$ cat src/rtl/alu_issue_ctrl.sv
// -----------------------------------------------------------------------------
// alu_issue_ctrl
//   Issue and sequencing stage that sits directly in front of the combinational
//   ALU (alu_a5). It takes one command at a time and registers its operands for
//   the ALU. One cycle later it captures the ALU result and the compare flags.
//   It then holds them under an output valid/ready handshake. The last result
//   is also kept in an accumulator, so a chained command can use it as operand
//   a. The block also counts completed, handed-off operations.
//
// Ports
//   clk, rst_n                        clock, async active-low reset
//   in_valid/in_ready                 command handshake
//   in_sel, in_a, in_b                opcode and operands
//   in_acc                            use accumulator instead of in_a
//   acc_clr                           synchronous accumulator clear
//   alu_sel, alu_a, alu_b             registered operands to alu_a5
//   alu_result, alu_agrtb/altb/aeqb   combinational results from alu_a5
//   out_valid/out_ready               result handshake
//   out_result, out_flags             captured result, {agrtb, altb, aeqb}
//   op_count                          completed operations (wraps)
// -----------------------------------------------------------------------------
module alu_issue_ctrl #(
  parameter int               WIDTH    = 12,
  parameter int               SEL_W    = 4,
  parameter int               CNT_W    = 16,
  parameter logic [WIDTH-1:0] ACC_INIT = '0
) (
  input  logic             clk,
  input  logic             rst_n,
  input  logic             in_valid,
  output logic             in_ready,
  input  logic [SEL_W-1:0] in_sel,
  input  logic [WIDTH-1:0] in_a,
  input  logic [WIDTH-1:0] in_b,
  input  logic             in_acc,
  input  logic             acc_clr,
  output logic [SEL_W-1:0] alu_sel,
  output logic [WIDTH-1:0] alu_a,
  output logic [WIDTH-1:0] alu_b,
  input  logic [WIDTH-1:0] alu_result,
  input  logic             alu_agrtb,
  input  logic             alu_altb,
  input  logic             alu_aeqb,
  output logic             out_valid,
  input  logic             out_ready,
  output logic [WIDTH-1:0] out_result,
  output logic [2:0]       out_flags,
  output logic [CNT_W-1:0] op_count
);

  typedef enum logic [1:0] {IDLE, EXEC, DONE} state_e;

  state_e             state_q,      state_d;
  logic [SEL_W-1:0]   alu_sel_q,    alu_sel_d;
  logic [WIDTH-1:0]   alu_a_q,      alu_a_d;
  logic [WIDTH-1:0]   alu_b_q,      alu_b_d;
  logic [WIDTH-1:0]   acc_q,        acc_d;
  logic [WIDTH-1:0]   out_result_q, out_result_d;
  logic [2:0]         out_flags_q,  out_flags_d;
  logic               out_valid_q,  out_valid_d;
  logic [CNT_W-1:0]   op_count_q,   op_count_d;
  logic [WIDTH-1:0]   acc_next;

  // Ready is decoded from the state. It therefore reads 1 during reset.
  assign in_ready = (state_q == IDLE);

  // Accumulator as seen this cycle: a clear in the same cycle takes effect
  // immediately, so a chained command issued with acc_clr sees ACC_INIT.
  assign acc_next = acc_clr ? ACC_INIT : acc_q;

  always_comb begin
    // NOTE: every signal gets a hold default first. A branch that does not
    // assign a signal then cannot infer a latch.
    state_d      = state_q;
    alu_sel_d    = alu_sel_q;
    alu_a_d      = alu_a_q;
    alu_b_d      = alu_b_q;
    acc_d        = acc_next;
    out_result_d = out_result_q;
    out_flags_d  = out_flags_q;
    out_valid_d  = out_valid_q;
    op_count_d   = op_count_q;

    unique case (state_q)
      IDLE: begin
        if (in_valid) begin
          alu_sel_d = in_sel;
          alu_b_d   = in_b;
          alu_a_d   = in_acc ? acc_next : in_a;
          state_d   = EXEC;
        end
      end
      EXEC: begin
        // The ALU has settled on the registered operands. Capture the result.
        // This overrides any acc_clr in the same cycle.
        out_result_d = alu_result;
        out_flags_d  = {alu_agrtb, alu_altb, alu_aeqb};
        acc_d        = alu_result;
        out_valid_d  = 1'b1;
        state_d      = DONE;
      end
      DONE: begin
        if (out_valid_q && out_ready) begin
          out_valid_d = 1'b0;
          op_count_d  = op_count_q + CNT_W'(1);
          state_d     = IDLE;
        end
      end
      default: state_d = IDLE;
    endcase
  end

  // NOTE: state registers use non-blocking assignments only. All flops then
  // update together at the edge, whatever the order of the blocks.
  always_ff @(posedge clk or negedge rst_n) begin
    if (!rst_n) begin
      state_q      <= IDLE;
      alu_sel_q    <= '0;
      alu_a_q      <= '0;
      alu_b_q      <= '0;
      acc_q        <= ACC_INIT;
      out_result_q <= '0;
      out_flags_q  <= '0;
      out_valid_q  <= 1'b0;
      op_count_q   <= '0;
    end else begin
      state_q      <= state_d;
      alu_sel_q    <= alu_sel_d;
      alu_a_q      <= alu_a_d;
      alu_b_q      <= alu_b_d;
      acc_q        <= acc_d;
      out_result_q <= out_result_d;
      out_flags_q  <= out_flags_d;
      out_valid_q  <= out_valid_d;
      op_count_q   <= op_count_d;
    end
  end

  assign alu_sel    = alu_sel_q;
  assign alu_a      = alu_a_q;
  assign alu_b      = alu_b_q;
  assign out_result = out_result_q;
  assign out_flags  = out_flags_q;
  assign out_valid  = out_valid_q;
  assign op_count   = op_count_q;

endmodule

$ cat config.mk
export PLATFORM = ihp-sg13g2
export DESIGN_NAME = alu_issue_ctrl
export DESIGN_NICKNAME = d
export VERILOG_FILES = /design/src/rtl/alu_issue_ctrl.sv
export SDC_FILE = /design/constraint.sdc
export NUM_CORES = 1
export LEC_CHECK = 0
export ABC_AREA = 1
export BUFFER_PORTS_ARGS = -buffer_cell sg13g2_buf_4
export CELL_PAD_IN_SITES_DETAIL_PLACEMENT = 2
export CELL_PAD_IN_SITES_GLOBAL_PLACEMENT = 2
export CORE_ASPECT_RATIO = 1.4
export CORE_MARGIN = 24
export CORE_UTILIZATION = 33
export DETAILED_ROUTE_END_ITERATION = 8
export GPL_TIMING_DRIVEN = 1
export PLACE_DENSITY = 0.87
export SLEW_MARGIN = 20
export SYNTH_ARGS = -nofsm -noshare
export SYNTH_HDL_FRONTEND = slang
export SYNTH_SLANG_ARGS = --single-unit
$ cat constraint.sdc
create_clock -name clk -period 1.7 [get_ports clk]
set_input_delay 0.085 -clock clk [delete_from_list [all_inputs] [get_ports clk]]
set_output_delay 0.085 -clock clk [all_outputs]
set_load 0.005 [all_outputs]
# Word-level counts from Yosys, hierarchy flattened
# Cells that the tools add are included.
[word_totals]
ff_bits = 74
in_bits = 49
[op_classes]
n_addsub = 1
eq_ne = 4
mux = 8
reduce_logical = 7
[op_table]
columns = ["op", "count"]
rows = [
  ["$mux W12", 3],
  ["$add A16 B1 Y16 const B", 1],
  ["$reduce_and A2 Y1", 4],
  ["$pmux W2 S3", 1],
  ["$mux W2", 2],
  ["$ne A2 B2 Y1 const B", 2],
  ["$eq A2 B1 Y1 const B", 1],
  ["$eq A2 B2 Y1 const B", 1],
  ["$logic_not A2 Y1", 1],
  ["$pmux W1 S2", 1],
  ["$reduce_bool A2 Y1", 1],
  ["$logic_and A1 B1 Y1", 1],
  ["$mux W1", 1],
]

# Depth between registers and ports, before layout
# Gate-level depths: netlist (run 1).
[logic_depth]
depth_word = 3
depth_mapped = 9
depth_no_buf = 9

# Least setup slack after synthesis (run 1)
# No wires, ideal clock.
[synth_path]
kind = "register to register"
start = "reg op_count_q[0] (netlist: op_count[0])"
end = "reg op_count_q[15] (netlist: op_count[15])"
setup_ns = 0.122
t_arrival_ns = 1.181
slack_ns = 0.397
stages_incl_launch_ff = 9
path_cell_list = "dfrbpq_1 nand2_1 nor2_1 nand4_1 nor3_2 nand3_1 nor3_2 nand3_1 xnor2_1"
[synth_via]
elab_chain_len = 1
[synth_lines]
columns = ["element", "line_no", "rtl"]
rows = [
  ["from (decl)", "61", "logic [CNT_W-1:0] op_count_q, op_count_d;"],
  ["from (signal assigned)", "135", "op_count_q <= op_count_d;"],
  ["$add A16 B1 Y16", "105", "op_count_d = op_count_q + CNT_W'(1);"],
]
# Every way passes these cells.
# A chain may end at the register's enable or synchronous reset.

# Final worst setup path (run 1)
[layout_path]
start = "reg state_q[1]"
end = "reg alu_a_q[3] (netlist: alu_a[3])"
[layout_via]
elab_chain_len = 2
[layout_lines]
columns = ["element", "line_no", "rtl"]
rows = [
  ["from (decl)", "53", "state_e state_q, state_d;"],
  ["from (signal assigned)", "127", "state_q <= state_d;"],
  ["$logic_not A2 Y1", "84", "unique case (state_q)"],
  ["$reduce_and A2 Y1 (no line)", "n/a", ""],
  ["to (signal assigned)", "129", "alu_a_q <= alu_a_d;"],
  ["to (decl)", "55", "logic [WIDTH-1:0] alu_a_q, alu_a_d;"],
]
# Every way passes these cells.

==> reports/qor.csv, run 1 <==
stage;metric;value;unit
logic_synthesis;Post-Synthesis Cells;268;
timing;Slew headroom;0.863;
timing;max-fanout violation count;1;
drt;DRT iter0 DRCs;134;
final_layout;Post-Layout Inst Area;8630;sq um
worst_setup_path;Startpoint Class;flip-flop;
timing;max-slew violations;0;
outcome;status;finished with violations;
worst_setup_path;Largest delay share family, worst path;buffers and inverters;
timing;Final Cycle Share;0.890;
drt;total iterations of the first detailed-routing run;4;
drt;antenna-violating nets left;0;
min_path;hold crit path type;input port to flip-flop;
worst_setup_path;CP max FO;8;
placement;IO buf count;109;
logic_synthesis;Netlist cell types;18;
timing;hold_ws;-0.00195;ns
floorplanning;DIE WIDTH;157;microns
cts;Clock Sinks;74;
placement;Placement Cell Area;7220;sq um
worst_setup_path;cells along the critical path;nor2_1 -> nand2_1 -> buf_1 -> buf_1 -> a22oi_1 -> dlygate4sd3_1;
placement;dpl hpwl;11.2;mm
timing;achievable frequency;661;MHz
global_routing;GRT Max-Usage Layer;Metal2;
logic_synthesis;Post-Synthesis Net Count;317;
power;Leak;538;nW
final_layout;Nets;508;
logic_synthesis;mean post-synth cell area;20.4;sq um
final_layout;synth-to-layout area growth;58.2;%
global_routing;global-route usage over all layers;0.0701;
worst_setup_path;critical path's largest stage delay;0.38;ns
drt;drt wl/cell;33.7;microns
placement;GPL Wtd Cong;0.525;
worst_setup_path;critical path class;flip-flop to flip-flop;
timing;slew of the pin with the lowest slew margin;0.344;ns
global_routing;GR Util Metal2;0.207;
timing;Final Setup Violations;0;
global_routing;antenna violations before repair;0;
outcome;failing checks;negative hold slack, max-fanout violations;
timing;Final Hold Viols;1;
floorplanning;die height;200;microns
cts;Root Driver;buf_8;
global_routing;number of global-route vias before repair;2890;
power;Tot Pwr;7.12;mW
floorplanning;Die ar.;31400;sq um
final_layout;ant diodes;0;
timing;clk_skew;0.00552;ns
global_routing;Metal3 Use GR;0.0875;
power;peak supply drop;0.00647;V
final_layout;fraction of layout cells with a size suffix above 1;0.294;
worst_setup_path;crit end category;flip-flop;
cts;worst skew pair latency;0.30;ns
worst_setup_path;CP max stage cell;dlygate4sd3_1;
drt;vias per cell;5.56;
floorplanning;Core Region;16000;sq um
floorplanning;Tapcells;0;
global_routing;first-pass GRT wire length;23.1;mm
logic_synthesis;Post-Syn Area;5460;sq um
cts;Longest Clk Path Bufs;2;
worst_setup_path;CP required;1.88;ns
worst_setup_path;worst path bufs/invs;3;
floorplanning;starting density of the core;0.341;
final_layout;commonest non-fill, non-tap cells in the layout;buf_4 (110), dfrbpq_1 (74), inv_1 (39);
timing;fin crit period;1.51;ns
drt;Routed Wire Length;15.6;mm
floorplanning;Rows;39;
worst_setup_path;CP arrival;1.69;ns
timing;setup TNS;0;ns
worst_setup_path;cell mode on critical path;buf_1;
cts;CTS tree;built;
logic_synthesis;FF+latch count, synth;74;
job;Max Cap Viol;0;
global_routing;grt total ovfl;0;
global_routing;largest net degree at the start of global routing;17;
power;PD cells;825;nW/um^2
global_routing;GRT Metal4 Usage;0;
floorplanning;IO Pins;110;
cts;clock buffer count from CTS;17;
drt;DRC Markers;0;
timing;unrepaired setup endpoints after global routing;no;
logic_synthesis;sequential area share after synthesis;0.665;
drt;DR vias;2572;
final_layout;commonest non-fill, non-tap cell in the layout;buf_4;
logic_synthesis;yosys synthesis warning count;1;
cts;clock slew seen by the registers of the worst setup and hold paths;0.03;ns
cts;CTS H-tree lvls;4;
==> flip-flops by register name, summed over array words and instances, names as in the netlist <==
signal	cells
alu_a	12
out_flags	3
alu_sel	4
out_valid	1
acc_q	12
state_q	2
op_count	16
alu_b	12
out_result	12
==> through the flow <==
stage,instances,hold WS [ns],utilization,setup slack (ns)
global route,463,0.00196,0.540,0.0233
detailed placement,401,0.275,0.452,0.136
global placement,401,0.267,0.452,0.265
finish,463,-0.00195,0.540,0.187
CTS,461,0.00128,0.538,0.130
floorplan,268,0.182,-,0.397
==> synth_stat cells <==
| cell type | count | share of area |
|---|---|---|
| a22oi_1 | 12 | 0.024 |
| nor3_2 | 2 | 0.0060 |
| dfrbpq_1 | 74 | 0.66 |
| nor2b_1 | 6 | 0.010 |
| nand2_1 | 32 | 0.043 |
| nor2_1 | 4 | 0.0053 |
| buf_1 | 12 | 0.016 |
| a21o_1 | 1 | 0.0023 |
| nand4_1 | 2 | 0.0040 |
| inv_1 | 33 | 0.033 |
| inv_4 | 1 | 0.0020 |
| nand2b_1 | 1 | 0.0017 |
| o21ai_1 | 26 | 0.043 |
| xor2_1 | 4 | 0.011 |
| a21oi_1 | 15 | 0.025 |
| xnor2_1 | 7 | 0.019 |
| mux2_1 | 19 | 0.063 |
| nand3_1 | 17 | 0.028 |
==> cell families after synthesis <==
family                 synth area share
flip-flops                        0.665
AND/OR/NAND/NOR                  0.0978
AO/OA/AOI/OAI                    0.0944
buffers and inverters            0.0509
multiplexers                     0.0632
XOR/XNOR                         0.0293
==> power by group <==
part | internal (mW) | switching [mW]
clock network | 1.42 | 0.585
logic | 0.958 | 0.641
registers | 3.25 | 0.274
total | 5.62 | 1.50
==> area by class of cell <==
type                       instances  area, sq um
clock buffer                      17          749
clock inverter                     6         32.7
fill                             918         7360
inverter                          34          191
multi-input combinational        148         1550
sequential                        74         3630
timing repair buffer             184         2480
==> worst paths after layout <==
kind	startpoint	to	slack (ns)	cells after the start
min in group asynchronous	rst_n	out_result[9]	0.37	2
worst max register to register	state_q[1]	alu_a[3]	0.19	6
worst min register to register	op_count[10]	op_count[10]	0.30	1
worst min-delay path	alu_result[2]	acc_q[2]	-0.002	3
max in group asynchronous	rst_n	alu_b[7]	0.78	5
worst max-delay path	state_q[1]	alu_a[3]	0.19	6
==> repair_timing <==
action / in CTS / in global routing
hold buffers: 37 / 0
resized for setup: 0 / 0
hold endpoints to repair: 47 / 0
setup endpoints to repair: 0 / 3
setup buffers: 0 / 2
==> metal layers <==
metal	part of all wire	routed length, microns	up-vias
Metal5	0	0	-
Metal4	0.010	160	0
Metal3	0.35	5460	28
Metal2	0.64	9990	1202
Metal1	-	-	1342
==> worst min-delay path, stage by stage <==
cell	delay [ns]
buf_4	0.06
nand2_1	0.06
o21ai_1	0.05
Note: power is estimated with default switching activity, not from simulation.
==> inputs of run 2 (changes only) <==
--- a/config.mk
+++ b/config.mk
@@ -7,14 +7,14 @@
 export LEC_CHECK = 0
 export ABC_AREA = 1
 export BUFFER_PORTS_ARGS = -buffer_cell sg13g2_buf_4
-export CELL_PAD_IN_SITES_DETAIL_PLACEMENT = 2
-export CELL_PAD_IN_SITES_GLOBAL_PLACEMENT = 2
+export CELL_PAD_IN_SITES_DETAIL_PLACEMENT = 0
+export CELL_PAD_IN_SITES_GLOBAL_PLACEMENT = 1
 export CORE_ASPECT_RATIO = 1.4
-export CORE_MARGIN = 24
-export CORE_UTILIZATION = 33
+export CORE_MARGIN = 25
+export CORE_UTILIZATION = 40
 export DETAILED_ROUTE_END_ITERATION = 8
 export GPL_TIMING_DRIVEN = 1
-export PLACE_DENSITY = 0.87
+export PLACE_DENSITY = 0.88
 export SLEW_MARGIN = 20
 export SYNTH_ARGS = -nofsm -noshare
 export SYNTH_HDL_FRONTEND = slang
==> constraint.sdc (replaced) <==
create_clock -name clk -period 1.5 [get_ports clk]
set_input_delay 0.075 -clock clk [delete_from_list [all_inputs] [get_ports clk]]
set_output_delay 0.075 -clock clk [all_outputs]
set_load 0.005 [all_outputs]
==> reports/qor.csv, run 2 (same netlist as run 1, synthesis figures left out) <==
stage;metric;value;unit;change
outcome;failing checks;max-fanout violations;;
worst_setup_path;Worst Setup SP;op_count[0];;
global_routing;grt total ovfl;0;;unchanged
floorplanning;Tapcells;0;;unchanged
worst_setup_path;r2r startpoint;op_count[0];;
timing;fin crit period;1.42;ns;-0.0918 ns
placement;GPL Wtd Cong;0.534;;+1.7%
drt;DRT iter0 DRCs;111;;-17%
placement;dpl hpwl;9.69;mm;-13%
drt;Routed Wire Length;12.9;mm;-17%
worst_setup_path;CP arrival;1.64;ns;-0.05 ns
cts;CTS tree;built;;
timing;achievable frequency;704;MHz;+6.5%
floorplanning;Rows;36;;-7.7%
timing;Final Setup Violations;0;;unchanged
power;peak supply drop;0.00771;V;+19%
worst_setup_path;critical path class;flip-flop to flip-flop;;
timing;slew of the pin with the lowest slew margin;0.314;ns;-0.0296 ns
timing;hold_ws;0.0290;ns;+0.0310 ns
drt;DRC Markers;0;;unchanged
floorplanning;IO Pins;110;;unchanged
worst_setup_path;Startpoint Class;flip-flop;;
drt;antenna-violating nets left;0;;unchanged
timing;Final Hold Viols;0;;-1
placement;Placement Cell Area;7200;sq um;-0.25%
power;PD cells;838;nW/um^2;+1.5%
timing;clk_skew;0.00510;ns;-0.000418 ns
final_layout;commonest non-fill, non-tap cell in the layout;buf_4;;
floorplanning;DIE WIDTH;149;microns;-5.1%
cts;Root Driver;buf_4;;
final_layout;area of the multi-input gates;1570;sq um;+1.2%
worst_setup_path;CP max stage cell;dfrbpq_2;;
cts;CTS H-tree lvls;4;;unchanged
final_layout;fillers;634;;-31%
job;Max Cap Viol;0;;unchanged
floorplanning;starting density of the core;0.409;;+0.0683
final_layout;commonest non-fill, non-tap cells in the layout;buf_4 (110), dfrbpq_1 (70), dlygate4sd3_1 (46);;
cts;clock buffer count from CTS;17;;unchanged
timing;setup TNS;0;ns;unchanged
worst_setup_path;crit end category;flip-flop;;
final_layout;fraction of layout cells with a size suffix above 1;0.295;;+0.00148
outcome;status;finished with violations;;
min_path;hold crit path type;input port to flip-flop;;
cts;Longest Clk Path Bufs;2;;unchanged
worst_setup_path;CP max FO;5;;-3
floorplanning;die height;188;microns;-6.0%
global_routing;antenna violations before repair;0;;unchanged
final_layout;Storage cell area;3630;sq um;+0.20%
min_path;HP Start;acc_clr;;
final_layout;ant diodes;0;;unchanged
final_layout;final core utilization;0.638;;+0.0982
placement;IO buf count;109;;unchanged
cts;worst skew pair latency;0.34;ns;+0.04 ns
global_routing;global-route usage over all layers;0.0655;;-0.00467
timing;max-fanout violation count;1;;unchanged
global_routing;largest net degree at the start of global routing;17;;unchanged
floorplanning;Core Region;13300;sq um;-17%
timing;Final Cycle Share;0.947;;+0.0574
worst_setup_path;critical path's largest stage delay;0.21;ns;-0.17 ns
drt;DR vias;2527;;-1.7%
timing;final setup margin;0.0790;ns;-0.108 ns
cts;clock slew seen by the registers of the worst setup and hold paths;0.04;ns;about the same
cts;Clock Sinks;74;;unchanged
global_routing;first-pass GRT wire length;19.3;mm;-17%
floorplanning;Die ar.;28000;sq um;-11%
worst_setup_path;cells along the critical path;nand2_2 -> nor2_2 -> nand4_1 -> nor3_2 -> nand3_1 -> nor3_2 -> nand3_1 -> xnor2_1;;
timing;Slew headroom;0.875;;+0.0118
power;Leak;382;nW;-29%
final_layout;Post-Layout Inst Area;8500;sq um;-1.5%
worst_setup_path;CP required;1.72;ns;-0.16 ns
global_routing;number of global-route vias before repair;2645;;-8.5%
placement;Setup WS pre-CTS;0.0658;ns;-0.0697 ns
final_layout;Nets;526;;+3.5%
final_layout;synth-to-layout area growth;55.8;%;
drt;vias per cell;5.25;;-5.4%
drt;drt wl/cell;26.8;microns;-20%
timing;max-slew violations;0;;unchanged
drt;total iterations of the first detailed-routing run;4;;unchanged
final_layout;Largest register FFs;16;;unchanged
==> run 2: cell count changes in the layout (fill, tap and decap cells not counted), sizes merged <==
| cell | previous run | this run |
|---|---|---|
| dlygate4sd3 | 37 | 46 |
| buf | 164 | 173 |
==> run 2: cell type report <==
| cell class | count | area share |
|---|---|---|
| Inverter | 34 | 0.0224 |
| Timing Repair Buffer | 202 | 0.315 |
| Clock inverter | 6 | 0.00384 |
| Multi-Input combinational cell | 148 | 0.185 |
| Sequential cell | 74 | 0.427 |
| Clock buffer | 17 | 0.0461 |
==> run 2: critical path, delay by kind of cell (launching register included) <==
kind | cells | cell delay, ns
AND/OR/NAND/NOR | 7 | 1.00
XOR/XNOR | 1 | 0.10
flip-flops | 1 | 0.21
==> run 2: path summary, 6_finish.rpt <==
| check | end | slack [ns] | cells past startpoint |
|---|---|---|---|
| max | op_count[15] | 0.08 | 8 |
| min | alu_a[1] | 0.03 | 4 |
| max reg2reg | op_count[15] | 0.08 | 8 |
| min reg2reg | op_count[15] | 0.28 | 1 |
| max in group asynchronous | out_result[5] | 0.68 | 4 |
| min in group asynchronous | op_count[6] | 0.31 | 2 |
==> run 2: metrics by stage <==
stage	std cells	power (mW)
floorplan	268	4.51
global placement	399	5.61
detailed placement	399	5.66
CTS	468	7.09
global route	481	7.48
finish	481	7.12
==> run 2: report_power, final <==
| part | switching [mW] | internal [mW] |
|---|---|---|
| registers | 0.286 | 3.69 |
| clock network | 0.519 | 0.816 |
| logic | 0.682 | 1.13 |
| total | 1.49 | 5.63 |
==> run 2: what timing repair did <==
item                                    4_1_cts  5_1_grt
endpoints found under the setup margin        0        6
gates resized for setup                       0        9
setup buffers                                 0       13
endpoints found under the hold margin        60        0
hold buffers                                 46        0
==> run 2: routing by layer <==
metal   wire length [microns]  up-vias  GRT usage
Metal1                      -     1380          -
Metal2                   7900     1122      0.185
Metal3                   4920       25     0.0875
Metal4                     92        0          0
Metal5                      0        -          0
==> inputs of run 3 (changes only) <==
--- a/config.mk
+++ b/config.mk
@@ -14,7 +14,7 @@
 export CORE_UTILIZATION = 40
 export DETAILED_ROUTE_END_ITERATION = 8
 export GPL_TIMING_DRIVEN = 1
-export PLACE_DENSITY = 0.88
+export PLACE_DENSITY = 0.78
 export SLEW_MARGIN = 20
 export SYNTH_ARGS = -nofsm -noshare
 export SYNTH_HDL_FRONTEND = slang
==> reports/qor.csv, run 3 (same netlist as run 1, synthesis figures left out) <==
stage;metric;value;unit;change
drt;Metal2 wire length;7.52;mm;-4.7%
worst_setup_path;critical path's largest stage delay;0.38;ns;+0.17 ns
outcome;status;finished with violations;;
cts;CTS tree;built;;
timing;Slew headroom;0.852;;-0.0227
placement;Placement Cell Area;7210;sq um;about the same
worst_setup_path;CP arrival;1.61;ns;-0.03 ns
worst_setup_path;Largest delay share family, worst path;buffers and inverters;;
power;Leak;380;nW;-0.49%
cts;CTS H-tree lvls;4;;unchanged
floorplanning;Core Region;13300;sq um;unchanged
worst_setup_path;cells along the critical path;nor2_1 -> nand2_2 -> buf_2 -> buf_1 -> a22oi_1 -> dlygate4sd3_1;;
final_layout;commonest non-fill, non-tap cell in the layout;buf_4;;
floorplanning;Rows;36;;unchanged
cts;Clock Sinks;74;;unchanged
final_layout;Final Non-Filler Cells;477;;-0.83%
worst_setup_path;Worst path depth;6;;-2
worst_setup_path;worst path bufs/invs;3;;+3
worst_setup_path;r2r startpoint;state_q[0];;
timing;max-slew violations;0;;unchanged
timing;max-fanout violation count;1;;unchanged
drt;Metal4 wire len;141;microns;+53%
cts;Root Driver;buf_4;;
job;Max Cap Viol;0;;unchanged
placement;dpl hpwl;9.61;mm;-0.81%
global_routing;grt total ovfl;0;;unchanged
cts;clock buffer count from CTS;17;;unchanged
cts;Longest Clk Path Bufs;2;;unchanged
final_layout;ant diodes;0;;unchanged
worst_setup_path;CP required;1.72;ns;about the same
global_routing;global-route usage over all layers;0.0640;;-0.00150
global_routing;number of global-route vias before repair;2641;;-0.15%
worst_setup_path;critical path capture point;alu_a[11];;
timing;setup TNS;0;ns;unchanged
outcome;failing checks;max-fanout violations;;
drt;DR WL Metal3;4.96;mm;+0.69%
cts;clock slew seen by the registers of the worst setup and hold paths;0.03;ns;about the same
drt;DRT iter0 DRCs;102;;-8.1%
drt;DR vias;2474;;-2.1%
drt;drt wl/cell;26.5;microns;-1.2%
floorplanning;Tapcells;0;;unchanged
worst_setup_path;R2R cell count;6;;-2
placement;GPL Wtd Cong;0.548;;+2.6%
timing;achievable frequency;718;MHz;+2.0%
timing;Final Hold Viols;0;;unchanged
global_routing;antenna violations before repair;0;;unchanged
floorplanning;die height;188;microns;unchanged
worst_setup_path;CP max FO;8;;+3
final_layout;Largest register FFs;16;;unchanged
timing;Final Setup Violations;0;;unchanged
worst_setup_path;Startpoint Class;flip-flop;;
drt;antenna-violating nets left;0;;unchanged
placement;IO buf count;109;;unchanged
final_layout;synth-to-layout area growth;55.4;%;
power;PD cells;833;nW/um^2;-0.61%
floorplanning;IO Pins;110;;unchanged
drt;vias per cell;5.19;;-1.3%
final_layout;commonest non-fill, non-tap cells in the layout;buf_4 (110), dfrbpq_1 (70), dlygate4sd3_1 (47);;
worst_setup_path;CP max stage cell;dlygate4sd3_1;;
floorplanning;DIE WIDTH;149;microns;unchanged
worst_setup_path;reg2reg end;alu_a[11];;
floorplanning;starting density of the core;0.409;;unchanged
final_layout;fraction of layout cells with a size suffix above 1;0.296;;+0.000379
cts;worst skew pair latency;0.33;ns;about the same
worst_setup_path;R2R setup slack;0.11;ns;+0.03 ns
floorplanning;Die ar.;28000;sq um;unchanged
worst_setup_path;crit end category;flip-flop;;
final_layout;Nets;522;;-0.76%
global_routing;largest net degree at the start of global routing;17;;unchanged
timing;slew of the pin with the lowest slew margin;0.371;ns;+0.0570 ns
final_layout;Post-Layout Inst Area;8480;sq um;-0.26%
timing;unrepaired setup endpoints after global routing;no;;
drt;DRC Markers;0;;unchanged
timing;Final Cycle Share;0.929;;-0.0185
drt;total iterations of the first detailed-routing run;4;;unchanged
worst_setup_path;Worst Setup SP;state_q[0];;
power;peak supply drop;0.00586;V;-24%
drt;Routed Wire Length;12.7;mm;-2.0%
global_routing;first-pass GRT wire length;19.0;mm;-1.7%
timing;clk_skew;0.00334;ns;-0.00177 ns
worst_setup_path;critical path class;flip-flop to flip-flop;;
timing;fin crit period;1.39;ns;-0.0278 ns
min_path;hold crit path type;input port to flip-flop;;
placement;DP Cell Count;400;;+0.25%
[run 3: worst min path at each step]
stage / cells after the start / endpoint / slack (ns) / start
4_1_cts: 4 / alu_a[4] / 0.13 / in_valid
5_1_grt: 4 / alu_a[4] / 0.05 / in_valid
3_5_place_dp: 3 / acc_q[9] / 0.26 / alu_result[9]
6_report: 4 / alu_a[4] / 0.06 / in_valid
3_3_place_gp: 3 / out_result[4] / 0.26 / alu_result[4]
2_1_floorplan: 0 / acc_q[0] / 0.17 / rst_n
[run 3: tightest hold or removal path, stage by stage]
cell	delay, ns
buf_4	0.06
nand2_2	0.08
a21oi_1	0.05
a22oi_1	0.05
[run 3: final cells by class]
type                    instances  area, sq um
clock buffers                  17          392
clock inverters                 6         32.7
fillers                       661         4850
inverters                      34          191
multi-input cells             148         1570
flip-flops and latches         74         3630
repair buffers                198         2660
[run 3: what timing repair did]
item / 4_1_cts / 5_1_grt
endpoints found under the hold margin: 60 / 0
hold buffers: 47 / 0
endpoints found under the setup margin: 0 / 4
resized for setup: 0 / 9
setup buffers: 0 / 7
[run 3: routing by layer]
metal / track usage / part of all wire
Metal2: 0.174 / 0.59
Metal3: 0.0909 / 0.39
Metal4: 0 / 0.011
Metal5: 0 / 0.0021
[run 3: where the power goes]
group	internal, mW	total, mW	switching, mW
Sequential	3.69	3.96	0.276
Clock	0.815	1.32	0.502
Combinational	1.12	1.78	0.662
Total	5.62	7.06	1.44
[run 3: per-stage QoR]
step           hold WS, ns  setup slack [ns]  power (mW)  utilization
2_1_floorplan        0.172             0.197        4.51            -
3_3_place_gp         0.261             0.156        5.62        0.541
3_5_place_dp         0.262            0.0748        5.66        0.541
4_1_cts              0.135            0.0217        7.10        0.631
5_1_grt             0.0464          0.000489        7.42        0.636
6_report            0.0550             0.107        7.06        0.636
